File: src/rtl/dds_pkg.sv
// Shared types and helpers for the AD9850-class DDS power-up loader.
// Holds the controller state enum, the serial word widths and the word builder.
package dds_pkg;

  typedef enum logic [2:0] {
    IDLE,
    DDS_RST,
    SER_WCLK,
    SER_FQUD,
    SHIFT,
    LATCH,
    DONE
  } dds_state_e;

  localparam int DDS_WORD_W = 40;
  localparam int FTW_W      = 32;
  localparam int CTRL_W     = 8;
  localparam int IDX_W      = 6;
  localparam int RELOAD_W   = 20;

  // Serial word as the chip expects it, LSB first: tuning word then control byte.
  function automatic logic [DDS_WORD_W-1:0] build_word(input logic [FTW_W-1:0]  ftw,
                                                       input logic [CTRL_W-1:0] ctrl);
    return {ctrl, ftw};
  endfunction

endpackage

File: src/rtl/dds_tick_gen.sv
// Pin-phase timebase for the DDS loader.
// Ports:
//   clk   - system clock
//   reset - asynchronous active-high reset
//   clr   - synchronous clear, restarts a full CLK_DIV-cycle period
//   tick  - high for one clk at the end of every CLK_DIV-cycle period
module dds_tick_gen #(
  parameter int CLK_DIV = 2
) (
  input  logic clk,
  input  logic reset,
  input  logic clr,
  output logic tick
);

  localparam int CNT_W = (CLK_DIV > 1) ? $clog2(CLK_DIV) : 1;

  logic [CNT_W-1:0] cnt;

  // Down-counter; terminal count at zero, then reload.
  always_ff @(posedge clk or posedge reset) begin
    if (reset) begin
      cnt <= '0;
    end else if (clr || (cnt == '0)) begin
      cnt <= CNT_W'(CLK_DIV - 1);
    end else begin
      cnt <= cnt - 1'b1;
    end
  end

  assign tick = (cnt == '0);

endmodule

File: src/rtl/dds_main.sv
// Power-up configuration controller for an AD9850-class DDS in 3-wire serial mode.
// After reset: pulse chip RESET, enter serial mode (W_CLK then FQ_UD pulse),
// shift {CTRL_BYTE, FREQ_WORD} LSB first on 40 W_CLK pulses, latch with FQ_UD.
// Ports:
//   clk   - system clock (100 MHz)       reset - async active-high reset
//   W_CLK - DDS word clock               FQ_UD - DDS frequency update strobe
//   DATA  - DDS serial data (D7)         RESET - DDS master reset
//   led1  - load complete (sticky)       led2  - sequence in progress
// Build option: define DDS_RELOAD_EN to re-send and re-latch the word every 2^20 clks.
//
// state    | meaning
// ---------+------------------------------------------------------------
// IDLE     | reset just released, word register loaded
// DDS_RST  | RESET high for RST_CYCLES clks, then low for one tick
// SER_WCLK | first W_CLK pulse of the serial-mode entry
// SER_FQUD | FQ_UD pulse completing serial-mode entry
// SHIFT    | per bit: setup tick (W_CLK=0), hold tick (W_CLK=1)
// LATCH    | FQ_UD pulse loading the shifted word
// DONE     | load complete; terminal unless reload is enabled
module dds_main import dds_pkg::*; #(
  parameter logic [FTW_W-1:0]  FREQ_WORD  = 32'h147AE148,
  parameter logic [CTRL_W-1:0] CTRL_BYTE  = 8'h00,
  parameter int                CLK_DIV    = 2,
  parameter int                RST_CYCLES = 8
) (
  input  logic clk,
  input  logic reset,
  output logic W_CLK,
  output logic FQ_UD,
  output logic DATA,
  output logic RESET,
  output logic led1,
  output logic led2
);

  localparam int RC_W = (RST_CYCLES > 1) ? $clog2(RST_CYCLES) : 1;
  localparam logic [IDX_W-1:0] LAST_IDX = IDX_W'(DDS_WORD_W - 1);

  dds_state_e            state;
  logic                  phase;
  logic [RC_W-1:0]       rst_cnt;
  logic [IDX_W-1:0]      bit_idx;
  logic [IDX_W-1:0]      nxt_idx;
  logic [DDS_WORD_W-1:0] word_q;
  logic                  tick;
  logic                  tick_clr;
`ifdef DDS_RELOAD_EN
  logic [RELOAD_W-1:0]   reload_cnt;
`endif

  // Hold the timebase in reload wherever the FSM is not pacing on ticks, so the
  // first tick-timed phase after each of those states lasts exactly CLK_DIV clks.
  assign tick_clr = (state == IDLE) || (state == DONE) || ((state == DDS_RST) && !phase);
  assign nxt_idx  = bit_idx + IDX_W'(1);

  dds_tick_gen #(.CLK_DIV(CLK_DIV)) u_tick (
    .clk   (clk),
    .reset (reset),
    .clr   (tick_clr),
    .tick  (tick)
  );

  always_ff @(posedge clk or posedge reset) begin
    if (reset) begin
      state   <= IDLE;
      phase   <= 1'b0;
      rst_cnt <= '0;
      bit_idx <= '0;
      word_q  <= '0;
      W_CLK   <= 1'b0;
      FQ_UD   <= 1'b0;
      DATA    <= 1'b0;
      RESET   <= 1'b0;
      led1    <= 1'b0;
      led2    <= 1'b0;
`ifdef DDS_RELOAD_EN
      reload_cnt <= '0;
`endif
    end else begin
      case (state)
        IDLE: begin
          state   <= DDS_RST;
          phase   <= 1'b0;
          rst_cnt <= RC_W'(RST_CYCLES - 1);
          word_q  <= build_word(FREQ_WORD, CTRL_BYTE);
          RESET   <= 1'b1;
          led2    <= 1'b1;
        end
        DDS_RST: begin
          if (!phase) begin
            if (rst_cnt == '0) begin
              RESET <= 1'b0;
              phase <= 1'b1;
            end else begin
              rst_cnt <= rst_cnt - 1'b1;
            end
          end else if (tick) begin
            state <= SER_WCLK;
            phase <= 1'b0;
            W_CLK <= 1'b1;
          end
        end
        SER_WCLK: begin
          if (tick) begin
            if (!phase) begin
              W_CLK <= 1'b0;
              phase <= 1'b1;
            end else begin
              state <= SER_FQUD;
              phase <= 1'b0;
              FQ_UD <= 1'b1;
            end
          end
        end
        SER_FQUD: begin
          if (tick) begin
            if (!phase) begin
              FQ_UD <= 1'b0;
              phase <= 1'b1;
            end else begin
              state   <= SHIFT;
              phase   <= 1'b0;
              bit_idx <= '0;
              DATA    <= word_q[0];
            end
          end
        end
        SHIFT: begin
          if (tick) begin
            if (!phase) begin
              W_CLK <= 1'b1;
              phase <= 1'b1;
            end else begin
              W_CLK <= 1'b0;
              phase <= 1'b0;
              if (bit_idx == LAST_IDX) begin
                // DATA keeps bit 39 until DONE so it never moves on a W_CLK edge.
                state <= LATCH;
                FQ_UD <= 1'b1;
              end else begin
                bit_idx <= nxt_idx;
                DATA    <= word_q[nxt_idx];
              end
            end
          end
        end
        LATCH: begin
          if (tick) begin
            state <= DONE;
            FQ_UD <= 1'b0;
            DATA  <= 1'b0;
            led2  <= 1'b0;
            led1  <= 1'b1;
`ifdef DDS_RELOAD_EN
            reload_cnt <= '1;
`endif
          end
        end
        DONE: begin
`ifdef DDS_RELOAD_EN
          if (reload_cnt == '0) begin
            state   <= SHIFT;
            phase   <= 1'b0;
            bit_idx <= '0;
            DATA    <= word_q[0];
            led2    <= 1'b1;
          end else begin
            reload_cnt <= reload_cnt - 1'b1;
          end
`endif
        end
        default: state <= IDLE;
      endcase
    end
  end

endmodule

File: config.mk
export PLATFORM = ihp-sg13g2
export DESIGN_NAME = dds_main
export DESIGN_NICKNAME = d
export VERILOG_FILES = /design/src/rtl/dds_pkg.sv /design/src/rtl/dds_tick_gen.sv /design/src/rtl/dds_main.sv
export SDC_FILE = /design/constraint.sdc
export NUM_CORES = 1
export LEC_CHECK = 0
export BUFFER_PORTS_ARGS = -buffer_cell sg13g2_buf_2
export CAP_MARGIN = 10
export CORE_ASPECT_RATIO = 0.9
export CORE_MARGIN = 25
export CORE_UTILIZATION = 30
export CTS_CLUSTER_DIAMETER = 120
export DETAILED_ROUTE_END_ITERATION = 8
export PLACE_DENSITY = 0.5
export SETUP_SLACK_MARGIN = 0.02
export SYNTH_ARGS = -nofsm -noshare
export SYNTH_HDL_FRONTEND = slang
export SYNTH_SLANG_ARGS = --single-unit
File: constraint.sdc
create_clock -name clk -period 1.28 [get_ports clk]
set_clock_uncertainty 0.05 [all_clocks]
set_input_delay 0.256 -clock clk [delete_from_list [all_inputs] [get_ports clk]]
set_output_delay 0.256 -clock clk [all_outputs]
set_load 0.05 [all_outputs]
==> impl_metrics.json, run 1 <==
{
  "r2r_slack_ns": 0.13,
  "drtAntennaViolNets": 0,
  "tns_ns": 0,
  "clk_latency_ns": 0.19,
  "slew_headroom_pct": 88.95,
  "vias": 1089,
  "grt_max_degree": 9,
  "antenna_found_initial": 0,
  "wl_per_cell_um": 21.88,
  "cts_tree": "done",
  "place_ws_ns": 0.1297,
  "cts_buffers": 5,
  "clk_path_buf_depth": 2,
  "synth_top_area_share_pct": 44.86,
  "synth_seq_cells": 21,
  "cts_setup_buffers": 0,
  "synthCells": 157,
  "p_total_mw": 1.164,
  "clock.fmax_ghz": 0.8722,
  "cap_violations": 0,
  "grt_pass1_wl_mm": 6.552,
  "setup.worst_path.end": "bit_idx[3]$_DFFE_PP0P_",
  "ys.warnings.count": 1,
  "core.rowCount": 21,
  "hold_ws_ns": 0.2337,
  "cts.sinks": 21,
  "overflow": 0,
  "yosys.area.top_type": "dfrbpq_1",
  "yosys-top-cells-area": "dfrbpq_1 45%, o21ai_1 9.1%, nand2_1 6.3%",
  "post-route-period-util_pct": 89.58,
  "clock-root-buffer": "buf_4",
  "fin_crit_ns": 1.147,
  "worst_slack_ns": 0.1334,
  "grt_setup_unrepaired": "false",
  "required_ns": 1.29,
  "core_um2": 7278,
  "ios": 8,
  "fp.dieW_um": 142.2,
  "start_kind": "flop",
  "drv_fanout": 0,
  "power.density_nw_per_um2": 478.9,
  "synth_cell_types": 28,
  "grt_pass1_vias": 1112,
  "drtIter0Drc": 45,
  "worst_pin_slew_ns": 0.2770,
  "postCtsHoldBufs": 0,
  "final_layout_size_suffix_gt1_share_pct": 11.80,
  "run_status": "finished, final reports clean",
  "fp.dieH_um": 132.9,
  "r2r_cells": 5,
  "design.die.area_um2": 18900,
  "rr_endpoint": "bit_idx[3]$_DFFE_PP0P_",
  "mappedNetlistArea_um2": 2293,
  "synth.most_common_cell": "o21ai_1",
  "crit_type": "flop to flop",
  "nWellTaps": 0,
  "syn-num-nets": 159,
  "finalSetupViolCount": 0,
  "reg2reg_from": "state[2]$_DFFE_PP0P_",
  "place_hpwl_mm": 2.877,
  "start_util_pct": 31.51,
  "ir_drop_uv": 2456,
  "p_leak_nw": 309.4,
  "hold_viol": 0,
  "seq_area_frac_synth_pct": 44.86,
  "port_buffers": 7,
  "drc": 0,
  "wl_mm": 3.895,
  "htree_levels": 2,
  "synth_flop_cell": "dfrbpq_1",
  "syn_avg_cell_area_um2": 14.61,
  "diodes": 0,
  "syn_to_final_growth_pct": 6.013,
  "gp_congestion": 0.4691,
  "cp-end-kind": "flop",
  "post_cts_resized": 0,
  "synthTopCellsByCount": "23 x o21ai_1, 21 x dfrbpq_1, 20 x nand2_1",
  "worst-path-max-fanout": 7,
  "crit_start": "state[2]$_DFFE_PP0P_",
  "cp.arrival_ns": 1.16,
  "first_pass_iters": 4,
  "nets": 179,
  "viasPerCell": 6.118,
  "track_usage_pct": 3.078,
  "hold_path.class": "flop to flop",
  "clk_pin_slew_worst_paths_ns": 0.04,
  "slew_viol_final": 0
}
kinds of logic (layout without fill, tap and decap cells):
kind of cell / after synthesis / count (layout) / share of synthesized area (%)
AOI/OAI and AO/OA: 50 / 50 / 21.59
and+or+nand+nor: 67 / 67 / 25.32
xor gates and xnor gates: 1 / 1 / 0.6330
buffers and inverters: 18 / 39 / 7.596
DFF: 21 / 21 / 44.86
worst min-delay path by stage:
stage	from	slack, ns	cells after the start	end
6_report	RESET$_DFFE_PP0P_	0.23	2	RESET$_DFFE_PP0P_
5_1_grt	word_q[3]$_DFFE_PP0P_	0.25	1	word_q[3]$_DFFE_PP0P_
4_1_cts	RESET$_DFFE_PP0P_	0.24	2	RESET$_DFFE_PP0P_
3_5_place_dp	RESET$_DFFE_PP0P_	0.23	2	RESET$_DFFE_PP0P_
3_3_place_gp	led1$_DFFE_PP0P_	0.22	1	led1$_DFFE_PP0P_
2_1_floorplan	word_q[3]$_DFFE_PP0P_	0.21	1	word_q[3]$_DFFE_PP0P_
per-stage QoR:
stage               area, um2  std cells  utilization, %
floorplan                2293        157               -
global placement         2342        170           32.19
detailed placement       2342        170           32.19
CTS                      2431        178           33.41
global route             2431        178           33.41
finish                   2431        178           33.41
sequential cells by signal (all words and copies together) (netlist names):
signal / flops
bit_idx: 6
rst_cnt: 3
state: 3
DATA: 1
FQ_UD: 1
RESET: 1
W_CLK: 1
led1: 1
led2: 1
phase: 1
u_tick.cnt: 1
word_q: 1
layout by cell type (no fill, tap or decap):
cell      netlist  routed
nor3_1          4       4
dfrbpq_1       21      21
nor2_2          1       1
buf_2           0       9
a221oi_1        3       3
nor4_1          1       1
and2_1          3       3
buf_1           5      12
nor3_2          1       1
a21o_1          4       4
nand2b_2        2       2
nand2_1        20      20
a21oi_1        14      14
nand3_1         5       5
inv_1          10      13
buf_4           1       5
nor2_1         15      15
or2_1           4       4
xnor2_1         1       1
o21ai_1        23      23
and2_2          1       1
nor2b_1         1       1
or3_2           1       1
nand2b_1        4       4
nand4_1         3       3
a22oi_1         6       6
or2_2           1       1
metal layers:
layer | vias up | global-route usage (%) | wire length (um)
Metal5 | - | 0 | 0
Metal4 | 0 | 0 | 46
Metal3 | 12 | 5.561 | 1902
Metal2 | 477 | 6.861 | 1946
Metal1 | 600 | - | -
area by class of cell:
| cell class | count | area [um2] |
|---|---|---|
| clock buffer | 5 | 72.58 |
| clock inverter | 3 | 16.33 |
| fill | 494 | 4846 |
| inverter | 10 | 54.43 |
| multi-input combinational | 118 | 1090 |
| sequential | 21 | 1029 |
| timing repair buffer | 21 | 168.7 |
report_power, final:
| group | total, mW | internal (mW) | switching (mW) |
|---|---|---|---|
| sequential | 0.845 | 0.845 | 0 |
| combinational | 0.0123 | 0.00293 | 0.00931 |
| clock | 0.307 | 0.151 | 0.156 |
worst max-delay path, stage by stage, from the launching register on:
cell,delay [ns]
dfrbpq_1,0.25
nand2b_2,0.11
nor3_2,0.17
and2_2,0.18
nand4_1,0.14
a22oi_1,0.12
Power figures use the tool's default switching activity.
==> run 2, diff against run 1 <==
--- a/config.mk
+++ b/config.mk
@@ -5,6 +5,8 @@
 export SDC_FILE = /design/constraint.sdc
 export NUM_CORES = 1
 export LEC_CHECK = 0
+export ABC_AREA = 1
+export ABC_CLOCK_PERIOD_IN_PS = 1280
 export BUFFER_PORTS_ARGS = -buffer_cell sg13g2_buf_2
 export CAP_MARGIN = 10
 export CORE_ASPECT_RATIO = 0.9
@@ -12,7 +14,7 @@
 export CORE_UTILIZATION = 30
 export CTS_CLUSTER_DIAMETER = 120
 export DETAILED_ROUTE_END_ITERATION = 8
-export PLACE_DENSITY = 0.5
+export PLACE_DENSITY = 0.51
 export SETUP_SLACK_MARGIN = 0.02
 export SYNTH_ARGS = -nofsm -noshare
 export SYNTH_HDL_FRONTEND = slang
==> impl_metrics.json, run 2 <==
{
  "run_status": "finished, final reports clean",
  "drtAntennaViolNets": 0,
  "crit_type": "flop to flop",
  "hold_ws_ns": 0.2355,
  "diodes": 0,
  "post-route-period-util_pct": 89.71,
  "seq_area_frac_synth_pct": 45.91,
  "yosys-top-cells-area": "dfrbpq_1 46%, nand2_1 11%, o21ai_1 6.9%",
  "wl_metal3_mm": 1.672,
  "swShare_pct": 13.85,
  "clkPwrFrac_pct": 26.1,
  "cap_violations": 0,
  "start_kind": "flop",
  "largest_reg_flops": 6,
  "clock-root-buffer": "buf_4",
  "synth_cell_types": 21,
  "grt_pass1_vias": 1123,
  "place_inst": 176,
  "clock.fmax_ghz": 0.8708,
  "placed_area_um2": 2319,
  "largest-register": "bit_idx",
  "r2r_cells": 8,
  "multi_input_area_um2": 1058,
  "place_hpwl_mm": 2.735,
  "seq_power_share_pct": 72.9,
  "final_layout_size_suffix_gt1_share_pct": 16.76,
  "synth_top_area_share_pct": 45.91,
  "clk_latency_ns": 0.19,
  "ys.warnings.count": 1,
  "cts_buffers": 5,
  "cts_tree": "done",
  "track_usage_pct": 2.814,
  "drt-metal2-wl_mm": 1.779,
  "drc": 0,
  "final_core_util_pct": 33.89,
  "design.die.area_um2": 18620,
  "synth_seq_cells": 21,
  "worst_slack_ns": 0.1317,
  "drtIter0Drc": 44,
  "clk_path_buf_depth": 2,
  "required_ns": 1.31,
  "synthTopCellsByCount": "34 x nand2_1, 22 x inv_1, 21 x dfrbpq_1",
  "ir_drop_uv": 2750,
  "cp.arrival_ns": 1.18,
  "yosys.area.top_type": "dfrbpq_1",
  "final_area_um2": 2428,
  "ios": 8,
  "fp.dieH_um": 132.0,
  "p_leak_nw": 301.5,
  "finalSetupViolCount": 0,
  "slew_headroom_pct": 91.15,
  "first_pass_iters": 4,
  "mostFrequentLayoutCell": "nand2_1",
  "port_buffers": 7,
  "slew_viol_final": 0,
  "core.rowCount": 21,
  "wl_metal4_um": 62,
  "reg_top3": "bit_idx (6), rst_cnt (3), state (3)",
  "nFillCells": 495,
  "power.density_nw_per_um2": 477.5,
  "tns_ns": 0,
  "grt_max_degree": 9,
  "overflow": 0,
  "p_total_mw": 1.159,
  "nWellTaps": 0,
  "core_um2": 7163,
  "fp.dieW_um": 141.1,
  "synthCells": 165,
  "syn_avg_cell_area_um2": 13.58,
  "pwr-share-comb_pct": 1.0,
  "grt_pass1_wl_mm": 5.889,
  "start_util_pct": 31.28,
  "layout_common_cells": "34 x nand2_1, 25 x inv_1, 18 x dfrbpq_1",
  "cts.sinks": 21,
  "wl_mm": 3.514,
  "hold_path.class": "flop to flop",
  "synth_flop_cell": "dfrbpq_1",
  "p_int_uw": 998.5,
  "grt_setup_unrepaired": "false",
  "switchingPower_uw": 160.5,
  "drv_fanout": 0,
  "worst_pin_slew_ns": 0.2219,
  "vias": 1084,
  "clk_pin_slew_worst_paths_ns": 0.05,
  "cp-end-kind": "flop",
  "antenna_found_initial": 0,
  "highest_layer": "Metal4",
  "place_ws_ns": 0.03673,
  "wl_per_cell_um": 18.99,
  "regArea_um2": 1034,
  "worst-path-max-fanout": 8,
  "viasPerCell": 5.859,
  "fin_cells": 185,
  "htree_levels": 2,
  "syn-num-nets": 167,
  "gp_congestion": 0.4699,
  "nets": 186,
  "synth.most_common_cell": "nand2_1",
  "fin_crit_ns": 1.148,
  "hold_viol": 0,
  "syn_to_final_growth_pct": 8.340,
  "hold_depth": 2,
  "mappedNetlistArea_um2": 2241
}
-- run 2: cell types whose count changed after synthesis, sizes merged, moves of 5 or more --
cell    previous run  this run
o21ai             23        17
nand3              5        11
a22oi              6         1
nand2             20        40
inv               10        23
buf                8         1
nand2b             6         1
-- run 2: path summary, 6_finish.rpt --
kind,startpoint,endpoint,slack [ns]
setup / recovery,state[1]$_DFFE_PP0P_,state[2]$_DFFE_PP0P_,0.13
hold / removal,FQ_UD$_DFFE_PP0P_,FQ_UD$_DFFE_PP0P_,0.24
setup reg to reg,state[1]$_DFFE_PP0P_,state[2]$_DFFE_PP0P_,0.13
hold reg to reg,FQ_UD$_DFFE_PP0P_,FQ_UD$_DFFE_PP0P_,0.24
max in group asynchronous,reset,rst_cnt[2]$_DFFE_PP0P_,0.54
min in group asynchronous,reset,word_q[3]$_DFFE_PP0P_,0.35
-- run 2: cell families (layout without fill, tap and decap cells) --
| kind of cell | count (synthesis) | in the layout | share of synthesized area, % |
|---|---|---|---|
| compound gates | 32 | 32 | 13.20 |
| buf+inv | 24 | 44 | 7.207 |
| flops | 21 | 21 | 45.91 |
| simple gates | 88 | 88 | 33.68 |
-- run 2: power groups by stage --
stage | logic [mW] | registers [mW] | clock network, mW
2_1_floorplan | 0.00618 | 0.855 | 0
3_3_place_gp | 0.0115 | 0.855 | 0
3_5_place_dp | 0.0114 | 0.855 | 0
4_1_cts | 0.0118 | 0.844 | 0.314
5_1_grt | 0.0126 | 0.844 | 0.346
6_report | 0.0110 | 0.845 | 0.303
-- run 2: timing repair --
action	in CTS	in global routing
resized for setup	0	4
hold buffers	0	0
pin swaps	0	1
setup buffers	1	0
endpoints found under the setup margin	1	12
hold endpoints to repair	0	0
-- run 2: worst max-delay path, stage by stage, from the launching register on --
cell and delay, ns:
dfrbpq_2 0.24, nor2_2 0.06, nand2_2 0.08, buf_1 0.12
a21oi_1 0.09, nor3_2 0.19, nand2_2 0.10, nor2b_1 0.07
nor2_1 0.04
-- run 2: area by class of cell --
class                           instances  share of cell area (%)
Multi-Input combinational cell        120                   43.57
Clock inverter                          3                  0.6726
Inverter                               23                   5.680
Clock buffer                            5                   2.990
Sequential cell                        21                   42.60
Timing Repair Buffer                   13                   4.484
-- run 2: layer usage --
| metal | vias to the layer above | track usage, % |
|---|---|---|
| Metal1 | 590 | - |
| Metal2 | 477 | 6.622 |
| Metal3 | 17 | 4.816 |
| Metal4 | 0 | 0 |
| Metal5 | - | 0 |
